### src/rtl/score_digit_sequencer.sv
// -----------------------------------------------------------------------------
// score_digit_sequencer
//
// Purpose:
//   Producer side of the number-drawing interface. A binary value (score,
//   timer, lives) is converted to BCD with a sequential double-dabble on
//   load. The finished digits are committed atomically to a display register.
//   A registered per-pixel lookup then produces the draw request
//   (SEQ, X_OUT, Y_OUT, num) for one input port of the numbers mux.
//   Use one instance per on-screen number.
//
// Configuration:
//   LEADING_ZERO_BLANK_EN - when defined, leading zero digits are not drawn.
//                           The last digit is always drawn.
//
// Ports:
//   clk          in   1        system clock
//   resetN       in   1        synchronous reset, active-low
//   value        in   VALUE_W  binary value, sampled on load
//   load         in   1        1-cycle request to convert and display value
//   pixelX       in   11       current VGA pixel X
//   pixelY       in   11       current VGA pixel Y
//   busy         out  1        conversion in progress (CONVERT or COMMIT)
//   done         out  1        1-cycle pulse when new digits become visible
//   SEQ          out  1        pixel inside this number's drawn digit area
//   X_OUT        out  11       X offset inside current digit cell
//   Y_OUT        out  11       Y offset inside current digit cell
//   num          out  4        BCD digit under current pixel
//   o_dbg_state  out  2        FSM state (0 IDLE, 1 CONVERT, 2 COMMIT)
//
// Handshake:
//   load is a single-cycle request with no ready. A load in IDLE starts a
//   conversion. A load while busy is held as pending, and the last such load
//   wins. done marks the cycle in which the display register is updated; the
//   new digits drive num from the following cycle on.
// -----------------------------------------------------------------------------
module score_digit_sequencer #(
    parameter int NUM_DIGITS = 4,
    parameter int VALUE_W    = 14,
    parameter int DIGIT_W    = 16,
    parameter int DIGIT_H    = 32,
    parameter int TOP_LEFT_X = 0,
    parameter int TOP_LEFT_Y = 0
) (
    input  logic               clk,
    input  logic               resetN,
    input  logic [VALUE_W-1:0] value,
    input  logic               load,
    input  logic [10:0]        pixelX,
    input  logic [10:0]        pixelY,
    output logic               busy,
    output logic               done,
    output logic               SEQ,
    output logic [10:0]        X_OUT,
    output logic [10:0]        Y_OUT,
    output logic [3:0]         num,
    output logic [1:0]         o_dbg_state
);

    localparam int BCD_W = 4 * NUM_DIGITS;
    localparam int CNT_W = (VALUE_W > 1) ? $clog2(VALUE_W) : 1;
    localparam int XS_W  = $clog2(DIGIT_W);
    localparam logic [31:0] MAX_VAL = 32'(10 ** NUM_DIGITS - 1);

    typedef enum logic [1:0] {
        S_IDLE    = 2'd0,
        S_CONVERT = 2'd1,
        S_COMMIT  = 2'd2
    } state_t;

    state_t               r_state;
    state_t               w_next_state;
    logic [VALUE_W-1:0]   r_shift;
    logic [BCD_W-1:0]     r_bcd;
    logic [BCD_W-1:0]     w_bcd_adj;
    logic [BCD_W-1:0]     r_digits;
    logic [CNT_W-1:0]     r_bit_cnt;
    logic                 r_pend_valid;
    logic [VALUE_W-1:0]   r_pend_val;
    logic [VALUE_W-1:0]   w_clamped;
    logic                 w_start;
    logic [VALUE_W-1:0]   w_start_val;

    // Values that cannot be shown in NUM_DIGITS decimal digits saturate to all nines.
    function automatic logic [VALUE_W-1:0] clamp_value(input logic [VALUE_W-1:0] v);
        if (32'(v) > MAX_VAL)
            return MAX_VAL[VALUE_W-1:0];
        return v;
    endfunction

    assign w_clamped   = clamp_value(value);
    assign o_dbg_state = r_state;

    // ---------------- FSM ----------------
    always_ff @(posedge clk) begin
        if (!resetN)
            r_state <= S_IDLE;
        else
            r_state <= w_next_state;
    end

    always_comb begin
        w_next_state = r_state;
        busy         = 1'b0;
        done         = 1'b0;
        w_start      = 1'b0;
        w_start_val  = w_clamped;
        case (r_state)
            S_IDLE: begin
                if (load) begin
                    w_start      = 1'b1;
                    w_next_state = S_CONVERT;
                end
            end
            S_CONVERT: begin
                busy = 1'b1;
                if (r_bit_cnt == CNT_W'(VALUE_W - 1))
                    w_next_state = S_COMMIT;
            end
            S_COMMIT: begin
                busy = 1'b1;
                done = 1'b1;
                // A load arriving in COMMIT is newer than any held value, so it
                // replaces the pending value and is converted immediately.
                if (load || r_pend_valid) begin
                    w_start      = 1'b1;
                    w_start_val  = load ? w_clamped : r_pend_val;
                    w_next_state = S_CONVERT;
                end else begin
                    w_next_state = S_IDLE;
                end
            end
            default: w_next_state = S_IDLE;
        endcase
    end

    // Double-dabble: correct every nibble >= 5 before the shift.
    always_comb begin
        w_bcd_adj = r_bcd;
        for (int k = 0; k < NUM_DIGITS; k++) begin
            if (r_bcd[4*k +: 4] >= 4'd5)
                w_bcd_adj[4*k +: 4] = r_bcd[4*k +: 4] + 4'd3;
        end
    end

    // ---------------- conversion datapath ----------------
    always_ff @(posedge clk) begin
        if (!resetN) begin
            r_shift      <= '0;
            r_bcd        <= '0;
            r_bit_cnt    <= '0;
            r_digits     <= '0;
            r_pend_valid <= 1'b0;
            r_pend_val   <= '0;
        end else begin
            if (w_start) begin
                r_shift   <= w_start_val;
                r_bcd     <= '0;
                r_bit_cnt <= '0;
            end else if (r_state == S_CONVERT) begin
                r_bcd     <= {w_bcd_adj[BCD_W-2:0], r_shift[VALUE_W-1]};
                r_shift   <= {r_shift[VALUE_W-2:0], 1'b0};
                r_bit_cnt <= r_bit_cnt + 1'b1;
            end

            if (r_state == S_COMMIT) begin
                r_digits     <= r_bcd;
                r_pend_valid <= 1'b0;
            end else if (r_state == S_CONVERT && load) begin
                r_pend_val   <= w_clamped;
                r_pend_valid <= 1'b1;
            end
        end
    end

    // ---------------- pixel path ----------------
    // A 13-bit subtract keeps a borrow bit, so "left of / above origin" shows up
    // as a set MSB instead of a wrapped 11-bit offset.
    logic [12:0]         w_dx;
    logic [12:0]         w_dy;
    logic                w_inside;
    logic [10:0]         w_idx;
    logic [3:0]          w_num;
    logic                w_blank;
    logic [NUM_DIGITS-1:0] w_blank_vec;

    assign w_dx     = {2'b00, pixelX} - 13'(TOP_LEFT_X);
    assign w_dy     = {2'b00, pixelY} - 13'(TOP_LEFT_Y);
    assign w_inside = !w_dx[12] && (w_dx < 13'(NUM_DIGITS * DIGIT_W)) &&
                      !w_dy[12] && (w_dy < 13'(DIGIT_H));
    assign w_idx    = w_dx[10:0] >> XS_W;

`ifdef LEADING_ZERO_BLANK_EN
    // Digit k is blank while it and every digit left of it are zero;
    // the rightmost digit is never blanked.
    always_comb begin
        logic lead_zero;
        lead_zero   = 1'b1;
        w_blank_vec = '0;
        for (int k = 0; k < NUM_DIGITS; k++) begin
            lead_zero = lead_zero && (r_digits[4*(NUM_DIGITS-1-k) +: 4] == 4'd0);
            if (k < NUM_DIGITS - 1)
                w_blank_vec[k] = lead_zero;
        end
    end
`else
    assign w_blank_vec = '0;
`endif

    // Digit 0 is leftmost, held in the most significant nibble.
    always_comb begin
        w_num   = 4'd0;
        w_blank = 1'b0;
        for (int k = 0; k < NUM_DIGITS; k++) begin
            if (w_idx == 11'(k)) begin
                w_num   = r_digits[4*(NUM_DIGITS-1-k) +: 4];
                w_blank = w_blank_vec[k];
            end
        end
    end

    always_ff @(posedge clk) begin
        if (!resetN || !w_inside || w_blank) begin
            SEQ   <= 1'b0;
            X_OUT <= '0;
            Y_OUT <= '0;
            num   <= '0;
        end else begin
            SEQ   <= 1'b1;
            X_OUT <= w_dx[10:0] & 11'(DIGIT_W - 1);
            Y_OUT <= w_dy[10:0];
            num   <= w_num;
        end
    end

endmodule

### config.mk
export PLATFORM = asap7
export DESIGN_NAME = score_digit_sequencer
export DESIGN_NICKNAME = d
export VERILOG_FILES = /design/src/rtl/score_digit_sequencer.sv
export SDC_FILE = /design/constraint.sdc
export NUM_CORES = 1
export LEC_CHECK = 0
export ABC_AREA = 0
export BUFFER_PORTS_ARGS = -buffer_cell BUFx2_ASAP7_75t_R
export CAP_MARGIN = 20
export CORE_MARGIN = 2.5
export CORE_UTILIZATION = 50
export CORNER = BC
export CTS_CLUSTER_DIAMETER = 8
export DETAILED_ROUTE_END_ITERATION = 16
export PLACE_DENSITY_LB_ADDON = 0.3
export SYNTH_ARGS = -nofsm -noshare
export SYNTH_HDL_FRONTEND = slang
export SYNTH_SLANG_ARGS = --single-unit
### constraint.sdc
# times in ps, capacitances in fF
create_clock -name clk -period 185 [get_ports clk]
set_input_delay 18.5 -clock clk [delete_from_list [all_inputs] [get_ports clk]]
set_output_delay 18.5 -clock clk [all_outputs]
set_load 0.5 [all_outputs]
# After elaboration in Yosys (flattened, before gate mapping)
# Index checks and enable logic that the tools add are counted.
# totals
output_inout_bits,31
in_bits,39
register_bits,94
# op_classes
reduce_logical,14
addsub,5
n_eq_ne,8
magnitude_cmp,7
bitwise_logic,2
muxes,26
# op_table
operator,n
$mux 14,7
$mux 4,7
$ge 4x3->1 const B,4
$eq 7x2->1 const B,2
$gt 14x14->1 const B,1
$add 4x2->4 const B,3
$logic_not 11->1,1
$lt 11x6->1 const B,1
$lt 11x7->1 const B,1
$eq 7x1->1 const B,1
$mux 1,7
$pmux 2 s3,1
$reduce_or 2->1,3
$add 4x1->4 const B,1
$eq 4x4->1 const B,1
$mux 2,2
$ne 2x2->1 const B,2
$reduce_and 2->1,2
$add 3x2->3 const B,1
$mux 3,1
$eq 2x1->1 const B,1
$eq 2x2->1 const B,1
$logic_and 1x1->1,2
$logic_not 1->1,2
other kinds (5),7

# Logic depth before layout (Yosys ltp)
# Gate-level depths: netlist (run 1).
# logic_depth
depth_word,7
depth_mapped,7

# Least setup slack after synthesis (run 1)
# OpenSTA, ideal clock, no wires.
# synth_timing
kind,reg-to-reg
from,register r_state[1] (netlist: o_dbg_state[1])
to,register r_shift[10]
path_buffers,2
period_less_slack_ps,166.1
stages_incl_launch_ff,7
arrival_ps,150.8
required_time_ps,169.6
setup_time_ps,15.4
setup_slack_ps,18.9
cell_sequence,DFFHQNx1 > BUFx6f > NOR2x2 > OAI21x1 > BUFx6f > OR5x1 > AND4x2
# synth_between
elab_chain_cells,3
word_cells_on_any_way,7
# synth_rtl
element,line,text
from (decl),71,state_t r_state;
from (signal assigned),99,r_state <= w_next_state;
$eq 2x2->1 / $logic_not 2->1 (equally long branches),108,case (r_state)
$pmux 1 s2 / $mux 14 (equally long branches),108,
$mux 14 / $reduce_bool 2->1 (equally long branches),--,
to (signal assigned),157,r_shift <= w_start_val;
to (signal assigned),162,"r_shift <= {r_shift[VALUE_W-2:0], 1'b0};"
to (decl),73,logic [VALUE_W-1:0] r_shift;
# Parallel ways exist; a longest one is shown, timed or not.
# A chain may end at the register's enable or synchronous reset.

# Worst setup path after layout (run 1)
# layout_timing
from,register r_state[1] (netlist: o_dbg_state[1])
to,register r_shift[2]
# Same word-level chain as after synthesis.

==> results of run 1 <==
worst max-delay path by stage:
stage	to	slack (ps)
after floorplan	r_shift[10]	19
after global placement	r_shift[1]	17
after detailed placement	r_shift[2]	15
after CTS	busy	3
after global routing	busy	-0.05
final	r_shift[2]	5
metal layers:
metal / GRT usage [%] / vias up / part of all wire (%)
M3: 11.3 / 272 / 44
M6: 0 / 0 / 0
M4: 2.15 / 41 / 11
M7: 0 / - / 0
M1: - / 1785 / -
M5: 2.20 / 0 / 3.5
M2: 14.8 / 2361 / 41
where the power goes:
part | leakage, nW | internal [W] | total, W | switching, W
logic | 29.3 | 0.000114 | 0.000226 | 0.000112
clock network | 1.24 | 0.000180 | 0.000429 | 0.000249
registers | 14.2 | 0.000742 | 0.000762 | 0.0000205
total | 44.7 | 0.00104 | 0.00142 | 0.000381
registers in the layout (all words and copies together), names as in the netlist, 4 cells and up:
signal,flops
r_bcd,16
r_digits,16
r_pend_val,14
r_shift,14
Y_OUT,11
X_OUT,4
num,4
r_bit_cnt,4
logic make-up (layout without fill, tap and decap cells):
logic type      after synthesis  after routing
other cells                   1             13
simple gates                142            142
xor+xnor                      2              2
buf+inv                     106            208
compound gates              119            119
flops                        87             87
per-stage QoR:
step / total power, W / TNS, ps / instance area [µm²] / util, % / setup slack [ps]
after floorplan: 0.000956 / 0 / 60.5 / - / 18.9
after global placement: 0.000990 / 0 / 65.8 / 57.3 / 16.8
after detailed placement: 0.000993 / 0 / 65.8 / 57.3 / 14.6
after CTS: 0.00142 / 0 / 70.7 / 61.5 / 2.72
after global routing: 0.00145 / -0.0452 / 71.0 / 61.8 / -0.0452
final: 0.00142 / 0 / 71.0 / 61.8 / 4.86
synthesized netlist by cell type (all sizes together):
cell    count
DFFHQN     87
INV        72
NAND2      45
OA211      36
BUF        34
AND2       26
OR3        26
AO21       19
OA21       19
AND4       12
OR4        11
AOI21       9
AND3        8
AOI211      8
OR5         8
OA33        6
OAI21       6
AO221       4
AO32        4
NOR2        4
AO22        3
AOI221      3
OR2         2
AO211       1
OA221       1
TIELO       1
XNOR2       1
XOR2        1
tightest hold or removal path, cell delays in order:
cell and delay [ps]:
BUFx2 11, BUFx2 14, OA211x2 21
layout make-up:
| class | count | area (µm²) | share of cell area (%) |
|---|---|---|---|
| Inverter | 72 | 3.37 | 4.75 |
| Timing Repair Buffer | 120 | 9.46 | 13.3 |
| Clock buffer | 11 | 1.27 | 1.79 |
| Sequential cell | 87 | 25.4 | 35.8 |
| Multi-Input combinational cell | 263 | 28.3 | 39.9 |
| Tap cell | 78 | 2.27 | 3.20 |
| Tie cell | 13 | 0.569 | 0.801 |
| Clock inverter | 5 | 0.365 | 0.514 |
repair_timing:
item / 4_1_cts / 5_1_grt
setup buffers: 7 / 2
endpoints found under the setup margin: 2 / 6
hold endpoints to repair: 24 / 0
hold buffers: 34 / 0
gates cloned: 1 / 0
pin swaps: 2 / 0
gates resized for setup: 5 / 3
==> summary.md, run 1 <==
| Metric | Value |
|---|---|
| Fin Hold WS | `3.15 ps` |
| Post-synthesis simple-gate area fraction | `22.5%` |
| Crit end category | `flip-flop` |
| Vias in the first global route | `4190` |
| Hold crit path type | `input port to flip-flop` |
| Iteration-0 DRC Markers | `116` |
| Pleak | `44.7 nW` |
| Min-delay src | `value[0]` |
| Die area | `254 µm²` |
| XOR/XNOR Fraction of Synth Area | `0.535%` |
| P&R area growth vs syn | `18.4%` |
| Largest net degree at the start of global routing | `43` |
| GR Overflow Total | `0` |
| Starting Density | `52.2%` |
| Pwr Density | `20000 nW/µm²` |
| CP Launch Point | `o_dbg_state[1]` |
| Remaining DRCs | `0` |
| Clock Skew | `2.62 ps` |
| WP depth | `6` |
| CTS Buffer Depth | `2` |
| CP Data Required Time | `226 ps` |
| I/O Buffers | `62` |
| Count of cell types in the netlist | `38` |
| CP bufs+invs | `2` |
| Commonest non-fill, non-tap cell in the layout | `BUFx2` |
| Io pins | `70` |
| Clk pin slew, worst setup/hold paths | `20 ps` |
| CTS H-Tree Depth | `3` |
| CTS Sinks | `87` |
| Dominant combinational cell family by area after synthesis | `compound AO/OA/AOI/OAI gates` |
| Post-synthesis adder-cell area fraction | `0%` |
| Reg-to-reg slack, setup | `5 ps` |
| Max VDD drop | `8.64 mV` |
| Yosys warnings | `1` |
| Crit path top cell by count | `BUFx3` |
| Antenna Nets Post-Route | `0` |
| Top cell family by delay on the critical path | `flip-flops` |
| CP max stage delay | `51 ps` |
| Final worst-path cycle share | `97.4%` |
| Wire length on M3 | `567 µm` |
| Worst R2R End | `r_shift[2]` |
| CP max stage cell | `DFFHQNx2` |
| Via density | `6.87` |
| Top-area cell type share of the netlist area | `42.3%` |
| Wire length on M4 | `143 µm` |
| Worst skew pair latency | `48 ps` |
| Fillers | `559` |
| Most frequent cells in the layout | `BUFx2 (96), DFFHQNx1 (86), INVx1 (68)` |
| WHS Path Cells | `3` |
| Post-Place Cells | `591` |
| DR WL/cell | `1.99 µm` |
| Pins over their slew limit | `0` |
| Post-DP HPWL | `907 µm` |
| DR vias | `4459` |
| TritonCTS Buffers | `9` |
| Critical Path Start Type | `flip-flop` |
| Final min period | `180 ps` |
| Final hold viol count | `0` |
| Layout Cells excl Fill | `649` |
| Layout cell share with drive strength beyond 1 | `42.7%` |
| Worst slew margin | `74.6%` |
| Antenna cell count | `0` |
| First-pass GRT wire length | `2070 µm` |
| Synthesized cell area | `60.0 µm²` |
| WP data arrival | `221 ps` |
| Final setup vio count | `0` |
| Slew @ Worst Pin | `81.4 ps` |
| Post-Syn Instances | `457` |
| TritonCTS clock tree | `built` |
| Worst Path Max Fanout | `15` |
| Core Area | `115 µm²` |
| Die Wd | `16.0 µm` |
| Synthesized flop and latch total | `87` |
| Drt pass-1 iters | `4` |
| Crit path kind | `flip-flop to flip-flop` |
| CP Cell Sequence | `BUFx3 > NOR2x2 > OAI21x1 > BUFx3 > OA33x2 > AND4x2` |
| Synth area leader | `DFFHQNx1` |
| Hold path endpoint | `r_pend_val[0]` |
| R2R cell count | `6` |
| CTS root buf | `BUFx4` |
| Top post-synthesis cells by area | `DFFHQNx1 (42%), OA211x2 (7.0%), NAND2x1 (6.6%), INVx1 (5.0%), OR3x1 (3.8%)` |
| Fmax | `5.55 GHz` |
| Max cap viols | `0` |
| M2 wire length | `534 µm` |
| RSZ-0062 raised after global routing | `yes` |
| Die Y | `16.0 µm` |
| Number of nets at the end of the flow | `605` |
| Status | `finished, final reports clean` |
| FF-to-FF Start | `o_dbg_state[1]` |
| Mean area per synthesized cell | `0.131 µm²` |
| Total wire length | `1290 µm` |
| GPL Wtd Cong | `0.559` |
| Rows | `39` |
| Compound-cell area share of the yosys netlist | `23.9%` |
| GRT Overall Usage | `6.23%` |
| Sequential-to-total area share from yosys stat | `42.3%` |
(Power assumes the default switching activity.)
==> inputs of run 2 (changes only) <==
- CELL_PAD_IN_SITES_DETAIL_PLACEMENT: not set -> 1
- CELL_PAD_IN_SITES_GLOBAL_PLACEMENT: not set -> 2
- CORE_UTILIZATION: 50 -> 37
==> run 2 against run 1 <==
  * Power is 2.1% higher
  * Combinational power about the same
  * Highest routed layer unchanged
  * Count of clock-buffer cells in the layout increased by 2
  * Clock skew rose by 0.73 ps
  * Critical endpoint is now r_shift[8]
  * Critical path type unchanged
  * First-iteration DRC count up 16%
  * Non-clock buffer count increased by 1
==> summary.md, run 2 (same netlist as run 1, synthesis figures left out) <==
| Metric | Value |
|---|---|
| CP Data Required Time | `225 ps (about the same)` |
| WP data arrival | `218 ps (-2 ps)` |
| Setup total negative slack | `0 ps (unchanged)` |
| Max cap viols | `0 (unchanged)` |
| Wire length on M3 | `627 µm (+11%)` |
| GR Overflow Total | `0 (unchanged)` |
| Worst Path Max Fanout | `10 (-5)` |
| Vias in the first global route | `4237 (+1.1%)` |
| Status | `finished, final reports clean` |
| Clk pin slew, worst setup/hold paths | `18 ps (-2 ps)` |
| Worst skew pair latency | `48 ps (about the same)` |
| Die area | `314 µm² (+24%)` |
| CP max stage cell | `DFFHQNx1` |
| Regs by FF count | `r_bcd: 16 flops, r_digits: 16 flops` |
| CTS Sinks | `87 (unchanged)` |
| Pwr Total | `0.00145 W (+2.1%)` |
| CP Cell Sequence | `BUFx6f > BUFx3 > AND4x1 > OR5x1 > AND4x2` |
| Fmax | `5.60 GHz (+0.83%)` |
| Final hold viol count | `0 (unchanged)` |
| Commonest non-fill, non-tap cell in the layout | `BUFx2` |
| CP max stage delay | `43 ps (-8 ps)` |
| DR WL/cell | `2.13 µm (+7.3%)` |
| CTS Buffer Depth | `2 (unchanged)` |
| Post-Place Cells | `606 (+2.5%)` |
| Final min period | `179 ps (-1.48 ps)` |
| Total wire length | `1410 µm (+9.6%)` |
| RSZ-0062 raised after global routing | `no` |
| Worst slew margin | `77.2% (+2.6 points)` |
| Crit end category | `flip-flop` |
| Starting Density | `38.0% (-14 points)` |
| M2 wire length | `634 µm (+19%)` |
| First-pass GRT wire length | `2230 µm (+7.9%)` |
| Final worst-path cycle share | `96.6% (-0.80 points)` |
| CTS root buf | `BUFx4` |
| Wire length on M4 | `109 µm (-24%)` |
| TritonCTS clock tree | `built` |
| Clock Skew | `3.35 ps (+0.728 ps)` |
| Rows | `46 (+18%)` |
| Crit path kind | `flip-flop to flip-flop` |
| Pleak | `44.4 nW (-0.74%)` |
| Remaining DRCs | `0 (unchanged)` |
| Via density | `6.59 (-4.1%)` |
| Final setup vio count | `0 (unchanged)` |
| Post-DP HPWL | `1030 µm (+13%)` |
| Hold crit path type | `input port to flip-flop` |
| Fin Hold WS | `4.91 ps (+1.76 ps)` |
| Pins over their slew limit | `0 (unchanged)` |
| Number of nets at the end of the flow | `606 (+0.17%)` |
| Layout cell share with drive strength beyond 1 | `42.6% (-0.18 points)` |
| Io pins | `70 (unchanged)` |
| GPL Wtd Cong | `0.533 (-4.6%)` |
| DR vias | `4367 (-2.1%)` |
| Die Wd | `17.7 µm (+11%)` |
| GRT Overall Usage | `5.45% (-0.78 points)` |
| CTS H-Tree Depth | `3 (unchanged)` |
| Antenna Nets Post-Route | `0 (unchanged)` |
| Largest net degree at the start of global routing | `43 (unchanged)` |
| Most frequent cells in the layout | `BUFx2 (98), DFFHQNx1 (86), INVx1 (68)` |
| I/O Buffers | `62 (unchanged)` |
| Slew @ Worst Pin | `73.0 ps (-8.37 ps)` |
| Die Y | `17.7 µm (+11%)` |
| Fillers | `1029 (+84%)` |
| Critical Path Start Type | `flip-flop` |
| Drt pass-1 iters | `4 (unchanged)` |
| Max VDD drop | `6.37 mV (-26%)` |
| Antenna cell count | `0 (unchanged)` |
| Pwr Density | `20300 nW/µm² (+1.6%)` |
| CP bufs+invs | `2 (unchanged)` |
| Layout Cells excl Fill | `663 (+2.2%)` |
| P&R area growth vs syn | `19.0%` |
| Iteration-0 DRC Markers | `135 (+16%)` |
| TritonCTS Buffers | `9 (unchanged)` |
| Core Area | `158 µm² (+37%)` |
| Top cell family by delay on the critical path | `simple AND/OR/NAND/NOR gates` |
run 2: changes by cell type in the layout (fill, tap and decap cells not counted):
cell    before  now
INVx3        5    3
BUFx10       1    0
AND4x2       7    6
INVx4        2    1
BUFx3       18   20
AND4x1       5    6
BUFx6f       4    3
BUFx4       10    9
BUFx2       96   98
BUFx12       1    2
BUFx4f       1    2
run 2: worst paths after layout:
path	start	endpoint	slack [ps]	cells after the start
worst max-delay path	o_dbg_state[0]	r_shift[8]	6	5
worst min-delay path	resetN	r_shift[6]	5	4
worst max register to register	o_dbg_state[0]	r_shift[8]	6	5
worst min register to register	r_shift[4]	r_shift[4]	40	1
run 2: stage by stage:
step           setup WS [ps]  util (%)  area, µm²
6_report                6.34      45.3       71.4
5_1_grt                0.425      45.3       71.4
4_1_cts                0.816      45.1       71.1
3_5_place_dp            10.6      42.0       66.3
3_3_place_gp            13.3      42.0       66.3
2_1_floorplan           18.9         -       60.5
run 2: cell type report:
cell class	count	area [µm²]	share of cell area [%]
Clock buffer	13	1.57	2.21
Tie cell	13	0.569	0.797
Clock inverter	2	0.146	0.204
Tap cell	92	2.68	3.76
Sequential cell	87	25.4	35.6
Inverter	72	3.35	4.70
Multi-Input combinational cell	263	28.3	39.6
Timing Repair Buffer	121	9.37	13.1
run 2: repair_timing:
item / CTS / global route
cloned: 1 / 0
endpoints found under the hold margin: 23 / 1
setup buffers: 5 / 3
resized for setup: 6 / 3
setup endpoints to repair: 2 / 1
pin swaps: 0 / 2
hold buffers: 33 / 1
run 2: where the power goes:
group	switching (W)	leakage, nW	internal, W
sequential	0.0000203	14.2	0.000742
combinational	0.000113	28.8	0.000115
clock	0.000242	1.37	0.000214
total	0.000375	44.4	0.00107
run 2: worst reg2reg max path, stage by stage (launching register included):
cell,delay [ps]
DFFHQNx1,43
BUFx6f,18
BUFx3,18
AND4x1,39
OR5x1,28
AND4x2,25
run 2: per-layer routing:
metal / GRT usage (%) / vias to the layer above / share of wire (%)
M1: - / 1786 / -
M2: 12.9 / 2365 / 45
M3: 9.83 / 182 / 44
M4: 2.05 / 34 / 7.7
M5: 1.81 / 0 / 3.0
M6: 0 / 0 / 0
M7: 0 / - / 0
==> inputs of run 3 (changes only) <==
--- a/constraint.sdc
+++ b/constraint.sdc
@@ -4,2 +4,2 @@
 set_output_delay 18.5 -clock clk [all_outputs]
-set_load 0.5 [all_outputs]
+set_load 2 [all_outputs]
==> run 3 against run 2 <==
  * Combinational power increased by 2%
  * Design area increased by 0.53%
  * Final cell count unchanged
  * Sequential share of layout area decreased by 0.19 points
  * Register-to-register slack about the same
  * Non-clock buffer count decreased by 1
  * Sequential power about the same
  * Critical path type is now flip-flop to primary output
  * Critical endpoint is now busy
  * Highest routed layer unchanged
==> summary.md, run 3 (same netlist as run 1, synthesis figures left out) <==
| Metric | Value |
|---|---|
| Io pins | `70 (unchanged)` |
| Layout cell share with drive strength beyond 1 | `42.9% (+0.35 points)` |
| Clock Skew | `3.07 ps (-0.283 ps)` |
| Die area | `314 µm² (unchanged)` |
| Final setup vio count | `0 (unchanged)` |
| Total wire length | `1420 µm (+0.14%)` |
| GR Overflow Total | `0 (unchanged)` |
| Via density | `6.81 (+3.3%)` |
| CP max stage delay | `43 ps (about the same)` |
| Largest net degree at the start of global routing | `43 (unchanged)` |
| Placed cell areas | `66.1 µm² (-0.18%)` |
| Die Y | `17.7 µm (unchanged)` |
| Int Pwr | `0.00111 W (+3.6%)` |
| Most frequent cells in the layout | `BUFx2 (97), DFFHQNx1 (86), INVx1 (68)` |
| Commonest non-fill, non-tap cell in the layout | `BUFx2` |
| Crit end category | `primary output` |
| RSZ-0062 raised after global routing | `yes` |
| Post-DP HPWL | `1010 µm (-1.3%)` |
| DR WL/cell | `2.14 µm (+0.14%)` |
| DR vias | `4513 (+3.3%)` |
| Antenna cell count | `0 (unchanged)` |
| GRT Overall Usage | `5.48% (+0.037 points)` |
| Drt pass-1 iters | `4 (unchanged)` |
| Critical Path Start Type | `flip-flop` |
| Regs by FF count | `r_bcd: 16 flops, r_digits: 16 flops` |
| Final hold viol count | `0 (unchanged)` |
| WP data arrival | `160 ps (-58 ps)` |
| I/O Buffers | `62 (unchanged)` |
| M2 wire length | `634 µm (unchanged)` |
| Worst slew margin | `83.5% (+6.3 points)` |
| Iteration-0 DRC Markers | `109 (-19%)` |
| Register area | `25.4 µm² (unchanged)` |
| Final Util | `45.5% (+0.24 points)` |
| Hold crit path type | `input port to flip-flop` |
| CP Data Required Time | `167 ps (-58 ps)` |
| Sw Share | `26.2% (+0.27 points)` |
| Starting Density | `38.0% (unchanged)` |
| Pwr Density | `21000 nW/µm² (+3.4%)` |
| Fillers | `1036 (+0.68%)` |
| R2R cell count | `5 (unchanged)` |
| Max cap viols | `0 (unchanged)` |
| P&R area growth vs syn | `19.6%` |
| Worst skew pair latency | `49 ps (about the same)` |
| Final min period | `179 ps (+0.0246 ps)` |
| Combinational Power Share | `15.4% (-0.4 points)` |
| Sw Pwr | `0.000394 W (+5.0%)` |
| CP max stage cell | `DFFHQNx1` |
| Rows | `46 (unchanged)` |
| Wire length on M4 | `119 µm (+9.2%)` |
| TritonCTS clock tree | `built` |
| Final worst-path cycle share | `96.6% (about the same)` |
| Fmax | `5.60 GHz (about the same)` |
| Antenna Nets Post-Route | `0 (unchanged)` |
| GPL Wtd Cong | `0.536 (+0.58%)` |
| Final instance area | `71.7 µm² (+0.53%)` |
| Status | `finished, final reports clean` |
| CTS root buf | `BUFx4` |
| Sequential Power Share | `50.7% (-2.0 points)` |
| Worst Path Max Fanout | `8 (-2)` |
| Slew @ Worst Pin | `52.8 ps (-20.3 ps)` |
| Wire length on M3 | `621 µm (-0.96%)` |
| Pwr Total | `0.00150 W (+4.0%)` |
| Reg-to-reg slack, setup | `7 ps (about the same)` |
| Pins over their slew limit | `0 (unchanged)` |
| CTS Buffer Depth | `2 (unchanged)` |
| Area of the multi-input gates | `28.3 µm² (+0.26%)` |
| First-pass GRT wire length | `2250 µm (+0.72%)` |
| Vias in the first global route | `4292 (+1.3%)` |
| CTS Sinks | `87 (unchanged)` |
| Max VDD drop | `5.04 mV (-21%)` |
| WHS Path Cells | `4 (unchanged)` |
| Pleak | `44.9 nW (+1.1%)` |
| CTS H-Tree Depth | `3 (unchanged)` |
| Remaining DRCs | `0 (unchanged)` |
| Crit path kind | `flip-flop to primary output` |
| TritonCTS Buffers | `9 (unchanged)` |
| Clk pin slew, worst setup/hold paths | `20 ps (about the same)` |
| Setup total negative slack | `0 ps (unchanged)` |
| CP Cell Sequence | `BUFx6f > INVx6 > NAND2x2 > NAND2x1 > BUFx3` |
| Core Area | `158 µm² (unchanged)` |
| Die Wd | `17.7 µm (unchanged)` |
| Clock Power Share | `33.9% (+2.4 points)` |
| Number of nets at the end of the flow | `605 (-0.17%)` |
-- run 3: changes by cell type in the layout (fill, tap and decap cells not counted) --
cell	previous run	this run
INVx6	1	2
NAND2x1	43	42
BUFx6f	3	4
BUFx3	20	19
BUFx2	98	97
NAND2x2	2	3
BUFx12	2	1
BUFx24	0	1
AND4x2	6	7
AND4x1	6	5
-- run 3: cell type report --
| class | instances | share of cell area [%] |
|---|---|---|
| Clock buffer | 13 | 2.48 |
| Clock inverter | 3 | 0.346 |
| Tie cell | 13 | 0.793 |
| Inverter | 72 | 4.70 |
| Multi-Input combinational cell | 263 | 39.5 |
| Sequential cell | 87 | 35.4 |
| Tap cell | 92 | 3.74 |
| Timing Repair Buffer | 120 | 13.0 |
-- run 3: what timing repair did --
action / CTS / global route
setup buffers: 4 / 4
pin swaps: 0 / 1
hold buffers: 34 / 0
cloned: 1 / 0
endpoints found under the hold margin: 23 / 0
gates resized for setup: 5 / 6
endpoints found under the setup margin: 2 / 10
-- run 3: stage by stage --
stage / hold WS, ps / instances / worst slack, ps
floorplan: 20.4 / 469 / 18.9
global placement: 33.6 / 604 / 11.5
detailed placement: 33.7 / 604 / 9.53
CTS: 0.456 / 659 / 0.451
global route: 2.22 / 663 / -2.06
finish: 3.56 / 663 / 6.32
-- run 3: worst paths after layout --
| check | from | endpoint |
|---|---|---|
| setup / recovery | o_dbg_state[0] | busy |
| hold / removal | resetN | r_shift[7] |
| setup reg to reg | o_dbg_state[0] | r_shift[2] |
| hold reg to reg | r_shift[4] | r_shift[4] |
-- run 3: power groups by stage --
stage / clock (W) / combinational, W / sequential [W]
floorplan: 0 / 0.000174 / 0.000786
global placement: 0 / 0.000207 / 0.000789
detailed placement: 0 / 0.000208 / 0.000789
CTS: 0.000520 / 0.000229 / 0.000762
global route: 0.000540 / 0.000244 / 0.000763
finish: 0.000510 / 0.000232 / 0.000762
-- run 3: layer usage --
layer | up-vias | share of wire, % | track usage, %
M4 | 36 | 8.4 | 2.05
M2 | 2464 | 45 | 13.0
M7 | - | 0 | 0
M6 | 0 | 0 | 0
M1 | 1785 | - | -
M3 | 228 | 44 | 9.80
M5 | 0 | 2.9 | 1.86
-- run 3: worst max-delay path: cells and delay by family (launching register included) --
kind,cells,cell delay (ps)
flops,1,43
buf+inv,3,41
simple gates,2,22
